===== config.mk =====
export PLATFORM = asap7
export DESIGN_NAME = regfile_writeback_flat
export DESIGN_NICKNAME = d
export VERILOG_FILES = /design/src/rtl/regfile_writeback_if.sv /design/src/rtl/regfile_writeback.sv /design/src/flat_wrapper.sv
export SDC_FILE = /design/constraint.sdc
export NUM_CORES = 1
export LEC_CHECK = 0
export BUFFER_PORTS_ARGS = -buffer_cell BUFx2_ASAP7_75t_R
export CORE_ASPECT_RATIO = 0.8
export CORE_MARGIN = 0.5
export CORE_UTILIZATION = 54
export CORNER = TC
export DETAILED_ROUTE_END_ITERATION = 10
export MAX_ROUTING_LAYER = M5
export PLACE_DENSITY_LB_ADDON = 0.25
export SKIP_LAST_GASP = 1
export SLEW_MARGIN = 0
export SYNTH_ARGS = -nofsm -noshare
export SYNTH_HDL_FRONTEND = slang
export SYNTH_SLANG_ARGS = --single-unit

===== constraint.sdc =====
# times in ps, capacitances in fF
create_clock -name clk -period 310 [get_ports clk]
set_input_delay 31 -clock clk [delete_from_list [all_inputs] [get_ports clk]]
set_output_delay 31 -clock clk [all_outputs]
set_load 2 [all_outputs]

===== src/rtl/regfile_writeback_if.sv =====
// Writeback bundle: ALU and memory sources, register file write port,
// and decode hazard taps. Bypass taps exist only with WB_BYPASS_EN.
interface regfile_writeback_if;
    logic        alu_valid;
    logic        alu_ready;
    logic [4:0]  alu_rd;
    logic [31:0] alu_data;
    logic        mem_valid;
    logic        mem_ready;
    logic [4:0]  mem_rd;
    logic [31:0] mem_data;
    logic        RegWEn;
    logic [4:0]  rd_addr;
    logic [31:0] rd_data;
    logic [4:0]  rs1_addr;
    logic [4:0]  rs2_addr;
    logic        busy_rs1;
    logic        busy_rs2;
`ifdef WB_BYPASS_EN
    logic        fwd_rs1_hit;
    logic        fwd_rs2_hit;
    logic [31:0] fwd_rs1_data;
    logic [31:0] fwd_rs2_data;

    modport slave (
        input  alu_valid, alu_rd, alu_data,
        input  mem_valid, mem_rd, mem_data,
        input  rs1_addr, rs2_addr,
        output alu_ready, mem_ready,
        output RegWEn, rd_addr, rd_data,
        output busy_rs1, busy_rs2,
        output fwd_rs1_hit, fwd_rs2_hit,
        output fwd_rs1_data, fwd_rs2_data
    );

    modport master (
        output alu_valid, alu_rd, alu_data,
        output mem_valid, mem_rd, mem_data,
        output rs1_addr, rs2_addr,
        input  alu_ready, mem_ready,
        input  RegWEn, rd_addr, rd_data,
        input  busy_rs1, busy_rs2,
        input  fwd_rs1_hit, fwd_rs2_hit,
        input  fwd_rs1_data, fwd_rs2_data
    );
`else
    modport slave (
        input  alu_valid, alu_rd, alu_data,
        input  mem_valid, mem_rd, mem_data,
        input  rs1_addr, rs2_addr,
        output alu_ready, mem_ready,
        output RegWEn, rd_addr, rd_data,
        output busy_rs1, busy_rs2
    );

    modport master (
        output alu_valid, alu_rd, alu_data,
        output mem_valid, mem_rd, mem_data,
        output rs1_addr, rs2_addr,
        input  alu_ready, mem_ready,
        input  RegWEn, rd_addr, rd_data,
        input  busy_rs1, busy_rs2
    );
`endif
endinterface


===== src/rtl/regfile_writeback.sv =====
// Register file write-port arbiter: ALU source vs. in-order memory FIFO.
// Optional WB_BYPASS_EN adds output-stage forwarding taps for decode.
module regfile_writeback #(
    parameter int DEPTH = 4
) (
    input logic                clk,
    input logic                rst,
    regfile_writeback_if.slave wb
);
    localparam int AW = $clog2(DEPTH);
    localparam int CW = AW + 1;

    logic [AW-1:0] wr_ptr;
    logic [AW-1:0] rd_ptr;
    logic [CW-1:0] count;
    logic [4:0]    q_rd   [DEPTH];
    logic [31:0]   q_data [DEPTH];

    logic          out_we;
    logic [4:0]    out_rd;
    logic [31:0]   out_data;

    logic full;
    logic empty;
    logic alu_win;
    logic push;
    logic pop;

    assign full  = (count == CW'(DEPTH));
    assign empty = (count == '0);

    assign wb.mem_ready = !rst && !full;
    assign wb.alu_ready = !rst && !full;

    // x0 requests complete the handshake but never reach the queue or port
    assign alu_win = !full && wb.alu_valid && (wb.alu_rd != 5'd0);
    assign push    = wb.mem_valid && !full && (wb.mem_rd != 5'd0);
    assign pop     = !alu_win && !empty;

    always_ff @(posedge clk) begin
        if (rst) begin
            out_we   <= 1'b0;
            out_rd   <= 5'd0;
            out_data <= 32'd0;
            wr_ptr   <= '0;
            rd_ptr   <= '0;
            count    <= '0;
        end else begin
            if (pop) begin
                out_we   <= 1'b1;
                out_rd   <= q_rd[rd_ptr];
                out_data <= q_data[rd_ptr];
                rd_ptr   <= rd_ptr + 1'b1;
            end else if (alu_win) begin
                out_we   <= 1'b1;
                out_rd   <= wb.alu_rd;
                out_data <= wb.alu_data;
            end else begin
                out_we   <= 1'b0;
            end
            if (push) begin
                wr_ptr <= wr_ptr + 1'b1;
            end
            if (push && !pop) begin
                count <= count + 1'b1;
            end else if (pop && !push) begin
                count <= count - 1'b1;
            end
        end
    end

    always_ff @(posedge clk) begin
        if (!rst && push) begin
            q_rd[wr_ptr]   <= wb.mem_rd;
            q_data[wr_ptr] <= wb.mem_data;
        end
    end

    assign wb.RegWEn  = out_we;
    assign wb.rd_addr = out_rd;
    assign wb.rd_data = out_data;

    logic fifo_hit1;
    logic fifo_hit2;

    // Only the count entries starting at the read pointer are live
    always_comb begin
        fifo_hit1 = 1'b0;
        fifo_hit2 = 1'b0;
        for (int k = 0; k < DEPTH; k++) begin
            if (CW'(k) < count) begin
                if (q_rd[rd_ptr + AW'(k)] == wb.rs1_addr) fifo_hit1 = 1'b1;
                if (q_rd[rd_ptr + AW'(k)] == wb.rs2_addr) fifo_hit2 = 1'b1;
            end
        end
    end

    logic out_hit1;
    logic out_hit2;
    logic nz1;
    logic nz2;

    assign nz1      = (wb.rs1_addr != 5'd0);
    assign nz2      = (wb.rs2_addr != 5'd0);
    assign out_hit1 = out_we && (out_rd == wb.rs1_addr);
    assign out_hit2 = out_we && (out_rd == wb.rs2_addr);

`ifdef WB_BYPASS_EN
    assign wb.fwd_rs1_hit  = out_hit1 && nz1;
    assign wb.fwd_rs2_hit  = out_hit2 && nz2;
    assign wb.fwd_rs1_data = out_data;
    assign wb.fwd_rs2_data = out_data;

    assign wb.busy_rs1 = nz1 && (fifo_hit1 || (out_hit1 && !wb.fwd_rs1_hit));
    assign wb.busy_rs2 = nz2 && (fifo_hit2 || (out_hit2 && !wb.fwd_rs2_hit));
`else
    assign wb.busy_rs1 = nz1 && (fifo_hit1 || out_hit1);
    assign wb.busy_rs2 = nz2 && (fifo_hit2 || out_hit2);
`endif
endmodule


===== src/flat_wrapper.sv =====
// flat-port wrapper written by rule: the top's interface ports become plain ports
module regfile_writeback_flat 
#(
    parameter int DEPTH = 4
)
  (clk, rst, wb_alu_valid, wb_alu_rd, wb_alu_data, wb_mem_valid, wb_mem_rd, wb_mem_data, wb_rs1_addr, wb_rs2_addr, wb_alu_ready, wb_mem_ready, wb_RegWEn, wb_rd_addr, wb_rd_data, wb_busy_rs1, wb_busy_rs2);
  regfile_writeback_if wb_i ();
  input logic clk;
  input logic rst;
  input wire logic [$bits(wb_i.alu_valid)-1:0] wb_alu_valid;
  input wire logic [$bits(wb_i.alu_rd)-1:0] wb_alu_rd;
  input wire logic [$bits(wb_i.alu_data)-1:0] wb_alu_data;
  input wire logic [$bits(wb_i.mem_valid)-1:0] wb_mem_valid;
  input wire logic [$bits(wb_i.mem_rd)-1:0] wb_mem_rd;
  input wire logic [$bits(wb_i.mem_data)-1:0] wb_mem_data;
  input wire logic [$bits(wb_i.rs1_addr)-1:0] wb_rs1_addr;
  input wire logic [$bits(wb_i.rs2_addr)-1:0] wb_rs2_addr;
  output wire logic [$bits(wb_i.alu_ready)-1:0] wb_alu_ready;
  output wire logic [$bits(wb_i.mem_ready)-1:0] wb_mem_ready;
  output wire logic [$bits(wb_i.RegWEn)-1:0] wb_RegWEn;
  output wire logic [$bits(wb_i.rd_addr)-1:0] wb_rd_addr;
  output wire logic [$bits(wb_i.rd_data)-1:0] wb_rd_data;
  output wire logic [$bits(wb_i.busy_rs1)-1:0] wb_busy_rs1;
  output wire logic [$bits(wb_i.busy_rs2)-1:0] wb_busy_rs2;
  assign wb_i.alu_valid = wb_alu_valid;
  assign wb_i.alu_rd = wb_alu_rd;
  assign wb_i.alu_data = wb_alu_data;
  assign wb_i.mem_valid = wb_mem_valid;
  assign wb_i.mem_rd = wb_mem_rd;
  assign wb_i.mem_data = wb_mem_data;
  assign wb_i.rs1_addr = wb_rs1_addr;
  assign wb_i.rs2_addr = wb_rs2_addr;
  assign wb_alu_ready = wb_i.alu_ready;
  assign wb_mem_ready = wb_i.mem_ready;
  assign wb_RegWEn = wb_i.RegWEn;
  assign wb_rd_addr = wb_i.rd_addr;
  assign wb_rd_data = wb_i.rd_data;
  assign wb_busy_rs1 = wb_i.busy_rs1;
  assign wb_busy_rs2 = wb_i.busy_rs2;
  regfile_writeback #(.DEPTH(DEPTH)) u_core (.clk(clk), .rst(rst), .wb(wb_i));
endmodule

===== asap7_excerpts/config.mk =====
# Some lines of asap7/config.mk
# A value set with ?= is a default, which the design's own settings replace.
export DONT_USE_CELLS          = *x1p*_ASAP7* *xp*_ASAP7*
export DONT_USE_CELLS          += SDF* ICG*
export PLACE_DENSITY ?= 0.60
export MIN_ROUTING_LAYER       ?= M2
export MIN_CLK_ROUTING_LAYER   ?= M4
export MAX_ROUTING_LAYER       ?= M7

===== asap7_excerpts/tech.lef =====
# Some lines of asap7/lef/asap7_tech_1x_201209.lef
LAYER M1
  TYPE ROUTING ;
  DIRECTION VERTICAL ;
  PITCH 0.036 ;
  WIDTH 0.018 ;
END M1
LAYER M2
  TYPE ROUTING ;
  DIRECTION HORIZONTAL ;
  WIDTH 0.018 ;
  PITCH 0.045 0.036 ;
END M2
LAYER M3
  TYPE ROUTING ;
  DIRECTION VERTICAL ;
  PITCH 0.036 ;
  WIDTH 0.018 ;
END M3
LAYER M4
  TYPE ROUTING ;
  DIRECTION HORIZONTAL ;
  PITCH 0.048 ;
  WIDTH 0.024 ;
END M4
LAYER M5
  TYPE ROUTING ;
  DIRECTION VERTICAL ;
  PITCH 0.048 ;
  WIDTH 0.024 ;
END M5
LAYER M6
  TYPE ROUTING ;
  DIRECTION HORIZONTAL ;
  PITCH 0.064 ;
  WIDTH 0.032 ;
END M6
LAYER M7
  TYPE ROUTING ;
  DIRECTION VERTICAL ;
  PITCH 0.064 ;
  WIDTH 0.032 ;
  TYPE ROUTING ;
  DIRECTION VERTICAL ;
END M7
# Some lines of asap7/lef/asap7sc7p5t_28_R_1x_220121a.lef
SITE asap7sc7p5t
  CLASS CORE ;
  SIZE 0.054 BY 0.270 ;
END asap7sc7p5t

===== asap7_excerpts/setRC.tcl =====
# Some lines of asap7/setRC.tcl
# kohm/um and fF/um, for estimates until the routed wires are extracted.
set_layer_rc -layer M2 -resistance 4.62311E-02 -capacitance 1.84542E-01
set_layer_rc -layer M3 -resistance 3.63251E-02 -capacitance 1.53955E-01
set_layer_rc -layer M4 -resistance 2.03083E-02 -capacitance 1.89434E-01
set_layer_rc -layer M5 -resistance 1.93005E-02 -capacitance 1.71593E-01
set_layer_rc -layer M6 -resistance 1.18619E-02 -capacitance 1.76146E-01
set_layer_rc -layer M7 -resistance 1.25311E-02 -capacitance 1.47030E-01
set_wire_rc -signal -resistance 3.23151E-02 -capacitance 1.73323E-01
set_wire_rc -clock -resistance 5.13971E-02 -capacitance 1.44549E-01

===== asap7_excerpts/cells.lib =====
/* An excerpt, not the whole library; the values are those that the flow read. It holds, for a
   selection of cell families, the type with the most total area after synthesis of run 1. It also
   covers part of the worst setup path after synthesis of run 1. Some of that path's arcs have their
   delay table, with only the index points near the path's slews and loads. Where several tables fit
   an arc's edges, the slowest sets its delay; tables that set no delay on this path are left out.
   Further tables are examples, with their first few index points only. All files have the units and
   conditions of the first. Other cells, attributes and tables are omitted. */
/* asap7/lib/NLDM/asap7sc7p5t_AO_RVT_TT_nldm_211120.lib.gz */
library (asap7sc7p5t_AO_RVT_TT_nldm_211120) {
  delay_model : table_lookup;
  capacitive_load_unit (1,ff);
  leakage_power_unit : "1pW";
  time_unit : "1ps";
  voltage_unit : "1V";
  input_threshold_pct_fall : 50;
  input_threshold_pct_rise : 50;
  nom_temperature : 25;
  nom_voltage : 0.7;
  output_threshold_pct_fall : 50;
  output_threshold_pct_rise : 50;
  slew_lower_threshold_pct_fall : 10;
  slew_lower_threshold_pct_rise : 10;
  slew_upper_threshold_pct_fall : 90;
  slew_upper_threshold_pct_rise : 90;
  operating_conditions (PVT_0P7V_25C) {
    process : 1;
    temperature : 25;
    voltage : 0.7;
  }
  lu_table_template (delay_template_7x7_x1) {
    variable_1 : input_net_transition;
    variable_2 : total_output_net_capacitance;
  }
  power_lut_template (power_template_7x7_x1) {
    variable_1 : input_transition_time;
    variable_2 : total_output_net_capacitance;
  }
  cell (AO21x1_ASAP7_75t_R) {
    area : 0.08748;
    leakage_power () {
      value : 121.333;
    }
    pin (Y) {
      direction : output;
      function : "(A1 * A2) + (B)";
      max_capacitance : 46.08;
      internal_power () {
        related_pin : "B";
        when : "(!A1 * !A2)";
        rise_power (power_template_7x7_x1) {
          index_1 ("5, 10");
          index_2 ("0.72, 1.44, 2.88");
          values ( \
            "0.101072, 0.105126, 0.108445", \
            "0.096912, 0.100737, 0.104178" \
          );
        }
      }
    }
    pin (A1) {
      direction : input;
      capacitance : 0.556025;
      rise_capacitance : 0.556025;
      fall_capacitance : 0.547479;
    }
    pin (A2) {
      direction : input;
      capacitance : 0.57002;
      rise_capacitance : 0.57002;
      fall_capacitance : 0.56961;
    }
    pin (B) {
      direction : input;
      capacitance : 0.570737;
      rise_capacitance : 0.56451;
      fall_capacitance : 0.570737;
    }
  }
  cell (AO22x1_ASAP7_75t_R) {
    area : 0.13122;
    pin (Y) {
      direction : output;
      function : "(A1 * A2) + (B1 * B2)";
      max_capacitance : 46.08;
      timing () {
        related_pin : "A2";
        timing_sense : positive_unate;
        timing_type : combinational;
        when : "(A1 * !B1 * B2)";
        cell_fall (delay_template_7x7_x1) {
          index_1 ("5, 10, 20");
          index_2 ("0.72, 1.44");
          values ( \
            "24.6323, 27.9206", \
            "25.9338, 29.2303", \
            "28.4602, 31.7514" \
          );
        }
      }
    }
    pin (A1) {
      direction : input;
      capacitance : 0.373286;
      rise_capacitance : 0.373286;
      fall_capacitance : 0.372736;
    }
    pin (A2) {
      direction : input;
      capacitance : 0.408576;
      rise_capacitance : 0.404259;
      fall_capacitance : 0.408576;
    }
    pin (B1) {
      direction : input;
      capacitance : 0.396932;
      rise_capacitance : 0.396932;
      fall_capacitance : 0.391589;
    }
    pin (B2) {
      direction : input;
      capacitance : 0.423442;
      rise_capacitance : 0.423442;
      fall_capacitance : 0.423239;
    }
  }
}
/* asap7/lib/NLDM/asap7sc7p5t_OA_RVT_TT_nldm_211120.lib.gz */
library (asap7sc7p5t_OA_RVT_TT_nldm_211120) {
  lu_table_template (delay_template_7x7_x1) {
    variable_1 : input_net_transition;
    variable_2 : total_output_net_capacitance;
  }
  cell (OA211x2_ASAP7_75t_R) {
    area : 0.11664;
    leakage_power () {
      value : 158.446;
    }
    pin (Y) {
      direction : output;
      function : "(A1 * B * C) + (A2 * B * C)";
      max_capacitance : 92.16;
      timing () {
        related_pin : "C";
        timing_sense : positive_unate;
        timing_type : combinational;
        when : "(A1 * A2 * B)";
        cell_fall (delay_template_7x7_x1) {
          index_1 ("5, 10, 20, 40");
          index_2 ("1.44, 2.88, 5.76");
          values ( \
            "37.0058, 41.0607, 47.5157", \
            "38.6479, 42.7264, 49.1665", \
            "42.104, 46.1781, 52.5883", \
            "49.774, 53.8421, 60.2916" \
          );
        }
      }
    }
    pin (A1) {
      direction : input;
      capacitance : 0.488092;
      rise_capacitance : 0.483123;
      fall_capacitance : 0.488092;
    }
    pin (A2) {
      direction : input;
      capacitance : 0.516908;
      rise_capacitance : 0.516651;
      fall_capacitance : 0.516908;
    }
    pin (B) {
      direction : input;
      capacitance : 0.393812;
      rise_capacitance : 0.393812;
      fall_capacitance : 0.387549;
    }
    pin (C) {
      direction : input;
      capacitance : 0.404454;
      rise_capacitance : 0.404454;
      fall_capacitance : 0.395856;
    }
  }
}
/* asap7/lib/NLDM/asap7sc7p5t_SEQ_RVT_TT_nldm_220123.lib */
library (asap7sc7p5t_SEQ_RVT_TT_nldm_220123) {
  lu_table_template (delay_template_7x7) {
    variable_1 : input_net_transition;
    variable_2 : total_output_net_capacitance;
  }
  power_lut_template (passive_power_template_7x1) {
    variable_1 : input_transition_time;
  }
  cell (DFFHQNx1_ASAP7_75t_R) {
    area : 0.2916;
    leakage_power () {
      value : 229.737;
    }
    pin (QN) {
      direction : output;
      function : "IQN";
      max_capacitance : 46.08;
      timing () {
        related_pin : "CLK";
        timing_sense : non_unate;
        timing_type : rising_edge;
        cell_rise (delay_template_7x7) {
          index_1 ("5, 10");
          index_2 ("1.44, 2.88, 5.76");
          values ( \
            "51.7585, 59.6949, 73.0025", \
            "53.4897, 61.4278, 74.7336" \
          );
        }
      }
    }
    pin (CLK) {
      direction : input;
      capacitance : 0.474736;
      rise_capacitance : 0.474467;
      fall_capacitance : 0.474736;
      internal_power () {
        when : "(!D * !QN)";
        fall_power (passive_power_template_7x1) {
          index_1 ("5, 10");
          values ( \
            "0.573837, 0.570405" \
          );
        }
      }
    }
    pin (D) {
      direction : input;
      capacitance : 0.558822;
      rise_capacitance : 0.558822;
      fall_capacitance : 0.555706;
    }
    ff (IQN,IQNN) {
      clocked_on : "CLK";
      next_state : "!D";
    }
  }
}
/* asap7/lib/NLDM/asap7sc7p5t_SIMPLE_RVT_TT_nldm_211120.lib.gz */
library (asap7sc7p5t_SIMPLE_RVT_TT_nldm_211120) {
  lu_table_template (delay_template_7x7_x1) {
    variable_1 : input_net_transition;
    variable_2 : total_output_net_capacitance;
  }
  cell (NAND2x2_ASAP7_75t_R) {
    area : 0.1458;
    pin (Y) {
      direction : output;
      function : "(!A) + (!B)";
      max_capacitance : 92.16;
      timing () {
        related_pin : "A";
        timing_sense : negative_unate;
        timing_type : combinational;
        cell_fall (delay_template_7x7_x1) {
          index_1 ("20, 40");
          index_2 ("1.44, 2.88, 5.76");
          values ( \
            "10.524, 13.0343, 17.5274", \
            "13.0704, 16.1821, 21.4643" \
          );
        }
      }
    }
    pin (A) {
      direction : input;
      capacitance : 1.92205;
      rise_capacitance : 1.92205;
      fall_capacitance : 1.84754;
    }
    pin (B) {
      direction : input;
      capacitance : 2.03952;
      rise_capacitance : 2.03814;
      fall_capacitance : 2.03952;
    }
  }
  cell (NOR2x1_ASAP7_75t_R) {
    area : 0.08748;
    leakage_power () {
      value : 82.0628;
    }
    pin (Y) {
      direction : output;
      function : "(!A * !B)";
      max_capacitance : 46.08;
    }
    pin (A) {
      direction : input;
      capacitance : 1.00136;
      rise_capacitance : 0.963743;
      fall_capacitance : 1.00136;
    }
    pin (B) {
      direction : input;
      capacitance : 1.01718;
      rise_capacitance : 1.01718;
      fall_capacitance : 1.01471;
    }
  }
  cell (OR5x1_ASAP7_75t_R) {
    area : 0.11664;
    pin (Y) {
      direction : output;
      function : "(A) + (B) + (C) + (D) + (E)";
      max_capacitance : 46.08;
      timing () {
        related_pin : "D";
        timing_sense : positive_unate;
        timing_type : combinational;
        cell_fall (delay_template_7x7_x1) {
          index_1 ("5, 10");
          index_2 ("0.72, 1.44, 2.88");
          values ( \
            "44.6908, 49.2115, 56.4954", \
            "45.8259, 50.3696, 57.6235" \
          );
        }
      }
    }
    pin (A) {
      direction : input;
      capacitance : 0.516661;
      rise_capacitance : 0.516661;
      fall_capacitance : 0.515297;
    }
    pin (B) {
      direction : input;
      capacitance : 0.469667;
      rise_capacitance : 0.458156;
      fall_capacitance : 0.469667;
    }
    pin (C) {
      direction : input;
      capacitance : 0.468006;
      rise_capacitance : 0.456165;
      fall_capacitance : 0.468006;
    }
    pin (D) {
      direction : input;
      capacitance : 0.468636;
      rise_capacitance : 0.457041;
      fall_capacitance : 0.468636;
    }
    pin (E) {
      direction : input;
      capacitance : 0.505944;
      rise_capacitance : 0.493509;
      fall_capacitance : 0.505944;
    }
  }
}

# The excerpt's cells in the synthesized netlist of run 1

Instances and area:

| cell type        | number | total area (um2) |
|---|---|---|
| DFFHQNx1         | 195    | 56.862 |
| AO21x1           | 201    | 17.583 |
| NOR2x1           | 152    | 13.297 |
| OA211x2          | 97     | 11.314 |
| OR5x1            | 8      | 0.933 |
| NAND2x2          | 2      | 0.292 |
| AO22x1           | 2      | 0.262 |
| other types (23) | 606    | 52.080 |
| total            | 1263   | 152.623 |

# Cell delays on the worst setup path before layout of run 1

Ideal clock, no wire load.

Path kind: register -> output
Clock arrival at the launching flip-flop: 0.0 ps

Arc by arc:

| cell type | timing arc | edges      | slew at the input (ps) | fanout | load (fF) | arc delay (ps) | arrival at the output (ps) |
|---|---|---|---|---|---|---|---|
| DFFHQNx1  | CLK->QN    | rise->rise | 0.0                    | 4      | 2.90      | 58.1           | 58.1 |
| BUFx6f    | A->Y       | rise->rise | 37.3                   | 10     | 11.01     | 30.4           | 88.5 |
| NAND2x2   | A->Y       | rise->fall | 21.0                   | 4      | 2.41      | 12.4           | 100.8 |
| OA211x2   | B->Y       | fall->fall | 18.8                   | 4      | 3.30      | 44.7           | 145.5 |
| OR3x1     | B->Y       | fall->fall | 21.9                   | 1      | 0.41      | 29.8           | 175.4 |
| AO22x1    | A2->Y      | fall->fall | 10.0                   | 1      | 0.47      | 24.8           | 200.1 |
| OR5x1     | D->Y       | fall->fall | 9.7                    | 1      | 0.40      | 43.7           | 243.8 |
| OA211x2   | C->Y       | fall->fall | 13.7                   | 1      | 0.96      | 38.6           | 282.4 |
| AOI21x1   | A2->Y      | fall->rise | 13.9                   | 1      | 2.00      | 17.7           | 300.2 |

Arrival: 300.2 ps
Data required time: 279.0 ps
Slack: -21.2 ps

==> results of run 1 <==
==> cells in the mapped netlist <==
master    instances  area (sq um)
AOI211x1          1        0.1750
OR2x2             4        0.3499
NAND3x1           1        0.1604
NAND2x1         129         11.28
NAND2x2           2        0.2916
BUFx2            65         4.739
NOR2x1          152         13.30
BUFx4f            3        0.3499
BUFx6f           14         2.041
AO22x1            2        0.2624
XNOR2x2          33         5.293
AO221x1           2        0.2916
AND3x1           42         3.674
NAND3x2           1        0.2916
DFFHQNx1        195         56.86
OR3x1            46         4.024
XOR2x2           17         2.726
NOR2x2            1        0.1458
INVx1           136         5.949
AO21x2            5        0.5103
AO21x1          201         17.58
OR5x1             8        0.9331
AND2x2           48         4.199
OR4x1             7        0.7144
OA21x2           16         1.633
BUFx3            15         1.312
OA211x2          97         11.31
AOI21x1           8        0.9331
OAI21x1          10         1.166
INVx2             2        0.1166
==> worst max-delay path, delay by kind of cell, from the launching register on <==
kind | cells | cell delay [ps]
buf+inv | 2 | 49
simple gates | 3 | 89
compound gates | 4 | 121
flops | 1 | 65
==> logic make-up after synthesis <==
| logic type | after synthesis | share of synthesized area, % |
|---|---|---|
| simple gates | 441 | 25.79 |
| xor+xnor | 50 | 5.254 |
| compound gates | 342 | 22.19 |
| buf+inv | 235 | 9.505 |
| flops | 195 | 37.26 |
==> worst max path at each step <==
stage / start / endpoint / slack [ps] / cells past startpoint
6_report: u_core.rd_ptr[1]$_SDFFE_PP0P_ / wb_busy_rs1 / -133 / 9
5_1_grt: u_core.rd_ptr[1]$_SDFFE_PP0P_ / wb_busy_rs2 / -147 / 9
4_1_cts: u_core.rd_ptr[1]$_SDFFE_PP0P_ / wb_busy_rs1 / -134 / 9
3_5_place_dp: u_core.rd_ptr[1]$_SDFFE_PP0P_ / wb_busy_rs1 / -43 / 9
3_3_place_gp: u_core.rd_ptr[1]$_SDFFE_PP0P_ / wb_busy_rs1 / -41 / 9
2_1_floorplan: u_core.rd_ptr[1]$_SDFFE_PP0P_ / wb_busy_rs1 / -16 / 8
==> metal layers <==
| metal | track usage [%] | share of wire, % |
|---|---|---|
| M2 | 31.35 | 44 |
| M3 | 22.24 | 45 |
| M4 | 2.796 | 8.6 |
| M5 | 2.131 | 2.0 |
| M6 | - | 0 |
| M7 | - | 0 |
==> area by class of cell <==
type,instances,area [sq um],area share [%]
multi-input combinational,833,81.33,44.14
sequential,195,56.91,30.88
timing repair buffer,367,29.45,15.98
inverter,138,6.065,3.292
clock buffer,20,4.447,2.413
tap,110,3.208,1.741
clock inverter,12,2.858,1.551
==> through the flow <==
step	setup slack, ps	area, sq um
after detailed placement	-42.51	164.9
after global routing	-147.0	184.3
final	-133.1	184.3
after CTS	-134.1	183.5
after global placement	-41.14	164.9
after floorplan	-15.72	152.6
==> sequential cells by signal (all words and copies together), names as in the netlist, named ones only <==
register	cells
u_core.wb.rd_data	32
u_core.wr_ptr	2
u_core.q_rd	20
u_core.wb.RegWEn	1
u_core.q_data	128
u_core.wb.rd_addr	5
u_core.count	3
u_core.rd_ptr	2
==> power by group <==
part	leakage [nW]	internal, W	switching [W]
registers	44.6	0.00116	0.000199
logic	104	0.000921	0.000679
clock network	8.63	0.000332	0.000316
total	157	0.00241	0.00119
==> what timing repair did <==
item,CTS,global route
pin swaps,0,10
hold endpoints to repair,186,14
hold buffers,151,8
gates resized for setup,4,7
setup buffers,2,0
setup endpoints to repair,31,43
==> impl_metrics.tcl, run 1 <==
set metrics [dict create \
    slowest_delay_ps 65 \
    firstDrtPassIters 4 \
    critical_path.startpoint_type "register" \
    cp_cell_sequence "BUFx6f -> NAND2x1 -> OA211x2 -> OR3x1 -> AO22x1 -> OR5x1 -> OA211x2 -> AOI21x1 -> BUFx2" \
    drt-m2-wl_mm 1.377 \
    rrSetupSlack_ps -13 \
    crit_arrival_ps 412 \
    drt_wl_total_mm 3.131 \
    synth.cell_area_sq_um 152.6 \
    hold_depth 4 \
    end_kind "primary output" \
    seq_area_frac_synth_pct 37.26 \
    layout_commonest_cell "BUFx2" \
    io_buffer_count 129 \
    report.final.hold_viol_count 0 \
    drive_gt1_share_pct 40.19 \
    grt_start_max_net_pins 73 \
    die_area_sq_um 317.5 \
    place_inst 1482 \
    p_total_w 0.003607 \
    r2r-end "u_core.wb.rd_data[25]$_SDFFE_PP0P_" \
    p_per_area_nw_per_um2 19580 \
    r2r_cells 7 \
    fin_crit_sh_pct 142.9 \
    fmax_mhz 2257 \
    setup_ws_ps -133.1 \
    synth_warnings 1 \
    gp_congestion 0.6296 \
    ys_seq_elements 195 \
    holdPathEnd "u_core.q_data[3][19]$_DFFE_PP_" \
    syn_to_final_growth_pct 20.73 \
    power.leakage_nw 157.0 \
    synth_cell_types 30 \
    h-tree-depth 4 \
    cp_data_required_time_ps 279 \
    grt_pass1_vias 10575 \
    vdd_ir_drop_max_uv 6565 \
    m4_length_um 270 \
    cts_tree "built" \
    syn_nets 1351 \
    vias 11489 \
    grt.overflow.total 0 \
    ant_nets 0 \
    cap_violations 0 \
    drt_iter0_markers 323 \
    antenna_cells 0 \
    clkLatencyLatePin_ps 88 \
    clkTransAtPathRegs_ps 19 \
    route.m3.wl_mm 1.420 \
    wl_per_cell_um 1.869 \
    fin_cells 1675 \
    fillers 1491 \
    floorplan.initialDensity_pct 54.85 \
    die_height_um 16.04 \
    rsz0062_at_grt "yes" \
    top_level_ports 130 \
    worstHoldStart "wb_mem_data[19]" \
    violations "setup timing" \
    outcome "finished with violations" \
    fin_worst_skew_ps 6.985 \
    setup-tns-final_ps -346.3 \
    slew_headroom_pct 61.62 \
    crit_top_cell "OA211x2" \
    cp_max_fo 14 \
    cts_num_sinks 195 \
    worstSetupPathType "register to primary output" \
    final_util_pct 66.22 \
    timing.hold.ws_ps 4.125 \
    vias_per_cell 6.859 \
    syn_avg_cell_area_sq_um 0.1208 \
    rows 55 \
    cts_max_path_buffers 2 \
    synthCells 1263 \
    die_w_um 19.80 \
    tightest_slew_ps 122.8 \
    finalNetCount 1640 \
    grt_pass1_wl_mm 4.972 \
    fp.coreArea_sq_um 278.3 \
    hold_class "primary input to register" \
    clock_tree.root_cell "BUFx4" \
    slew_viol_final 0 \
    finalSetupViolCount 12 \
    slowest_stage "DFFHQNx2" \
    layout_common_cells "288 x BUFx2, 201 x AO21x1, 193 x DFFHQNx1" \
    numCtsBuffers 17 \
    grt_usage_pct 15.53 \
    period_minus_slack_ps 443.1 \
    drc 0 \
    hpwlAfterDp_mm 2.055 \
]
Note: power is estimated with default switching activity, not from simulation.
==> inputs of run 2 (changes only) <==
- CORE_ASPECT_RATIO: 0.8 -> unset
==> run 2 against run 1 <==
  * The run still ends with setup timing unresolved
  * Critical path depth unchanged
  * Routed wire length decreased by 0.48%
  * Final cell count increased by 3.0%
  * Largest cell class unchanged
==> impl_metrics.tcl, run 2 (synthesis gave the netlist of run 1 again) <==
set metrics [dict create \
    io_buffer_count 129 \
    grt_usage_pct 15.08 \
    layout_commonest_cell "BUFx2" \
    wl_per_cell_um 1.806 \
    clock_tree.root_cell "BUFx4" \
    setup_ws_ps -136.3 \
    die_w_um 17.81 \
    rows 62 \
    syn_to_final_growth_pct 23.89 \
    slowest_stage "DFFHQNx3" \
    fp.coreArea_sq_um 280.2 \
    cts_max_path_buffers 2 \
    cp.buffers_inverters 2 \
    grt_start_max_net_pins 57 \
    tightest_slew_ps 75.23 \
    report.final.hold_viol_count 0 \
    crit_arrival_ps 415 \
    route.m3.wl_mm 1.481 \
    cp_data_required_time_ps 279 \
    top_level_ports 130 \
    fin_worst_skew_ps 6.022 \
    rrSetupSlack_ps 3 \
    hold_class "primary input to register" \
    hold_depth 4 \
    clkTransAtPathRegs_ps 19 \
    grt_pass1_wl_mm 4.854 \
    drc 0 \
    r2r_cells 10 \
    worstHoldStart "wb_mem_data[17]" \
    outcome "finished with violations" \
    fmax_mhz 2240 \
    worstSetupPathType "register to primary output" \
    finalSetupViolCount 2 \
    p_per_area_nw_per_um2 19340 \
    drt_iter0_markers 269 \
    place_area_sq_um 166.8 \
    numCtsBuffers 17 \
    floorplan.initialDensity_pct 54.46 \
    setup-tns-final_ps -272.1 \
    critical_path.startpoint_type "register" \
    finalNetCount 1676 \
    cp_cell_sequence "BUFx4 -> NAND2x1 -> OA21x2 -> AO21x1 -> XNOR2x2 -> OR4x1 -> OA211x2 -> AOI21x1 -> BUFx3" \
    slowest_delay_ps 78 \
    hpwlAfterDp_mm 2.079 \
    violations "setup timing" \
    antenna_cells 0 \
    vias 11599 \
    vias_per_cell 6.724 \
    slew_headroom_pct 76.49 \
    r2r-end "u_core.wb.rd_data[18]$_SDFFE_PP0P_" \
    drt-m2-wl_mm 1.312 \
    cp_max_fo 8 \
    gp_congestion 0.6388 \
    grt.overflow.total 0 \
    top_register "u_core.q_data" \
    top_layer_used "M5" \
    fillers 1506 \
    vdd_ir_drop_max_uv 6911 \
    cp_top_family "compound AO/OA/AOI/OAI gates" \
    holdPathEnd "u_core.q_data[2][17]$_DFFE_PP_" \
    power.leakage_nw 171.6 \
    clkLatencyLatePin_ps 86 \
    period_minus_slack_ps 446.3 \
    drive_gt1_share_pct 41.66 \
    cp_num_cells 9 \
    layout_common_cells "284 x BUFx2, 201 x AO21x1, 193 x DFFHQNx1" \
    m4_length_um 257 \
    slew_viol_final 0 \
    die_height_um 17.81 \
    stdcell_area_sq_um 189.1 \
    end_kind "primary output" \
    cts_tree "built" \
    drt_wl_total_mm 3.116 \
    firstDrtPassIters 4 \
    largest_register_ffs 128 \
    cap_violations 0 \
    h-tree-depth 4 \
    grt_pass1_vias 10346 \
    ant_nets 0 \
    fin_crit_sh_pct 144.0 \
    cts_num_sinks 195 \
    rsz0062_at_grt "yes" \
    die_area_sq_um 317.2 \
]
## run 2: final cells by class
class                      count  area (sq um)  share of cell area, %
timing repair buffer         403         34.95                  18.48
multi-input combinational    833         81.49                  43.10
clock inverter                 6        0.7873                 0.4164
inverter                     138         6.065                  3.208
clock buffer                  26         5.278                  2.791
tap                          124         3.616                  1.912
sequential                   195         56.91                  30.09
## run 2: worst register-to-register path, stage delays in order, from the launching register on
cell      delay (ps)
DFFHQNx3          72
BUFx12f           24
BUFx12f           18
BUFx12f           19
BUFx12f           23
NAND2x1            9
OA211x2           37
OR3x1             37
AND3x1            21
AO21x1            22
AND2x2            20
## run 2: power by group
group | internal (W) | switching (W)
sequential | 0.00116 | 0.000196
combinational | 0.000968 | 0.000695
clock | 0.000361 | 0.000276
total | 0.00249 | 0.00117
## run 2: worst max path at each step
stage | endpoint | startpoint
5_1_grt | wb_busy_rs2 | u_core.rd_ptr[1]$_SDFFE_PP0P_
3_5_place_dp | wb_busy_rs1 | u_core.rd_ptr[1]$_SDFFE_PP0P_
3_3_place_gp | wb_busy_rs1 | u_core.rd_ptr[1]$_SDFFE_PP0P_
6_report | wb_busy_rs2 | register
4_1_cts | wb_busy_rs1 | u_core.rd_ptr[1]$_SDFFE_PP0P_
2_1_floorplan | wb_busy_rs1 | u_core.rd_ptr[1]$_SDFFE_PP0P_
## run 2: stage by stage
step / utilization, % / power, W / std cells / setup slack, ps / hold WS (ps)
6_report: 67.48 / 0.003658 / 1725 / -136.3 / 4.363
5_1_grt: 67.48 / 0.003772 / 1725 / -148.0 / 0.1074
4_1_cts: 65.87 / 0.003616 / 1699 / -136.4 / 0.7475
3_5_place_dp: 59.54 / 0.002954 / 1514 / -44.07 / 55.92
3_3_place_gp: 59.54 / 0.002941 / 1514 / -42.04 / 56.20
2_1_floorplan: - / 0.002666 / 1263 / -15.72 / 25.71
## run 2: layer usage
metal  track usage [%]  up-vias
M1                   -     4788
M2               29.40     6144
M3               22.67      591
M4               2.161       76
M5               2.421        0
M6                   -        0
M7                   -        -
## run 2: timing repair
item                                    in CTS  in global routing
setup buffers                                2                 10
hold buffers                               151                  5
gates resized for setup                      7                 43
gates cloned                                 0                 11
endpoints found under the setup margin      23                 30
hold endpoints to repair                   186                 10
pin swaps                                    0                 19
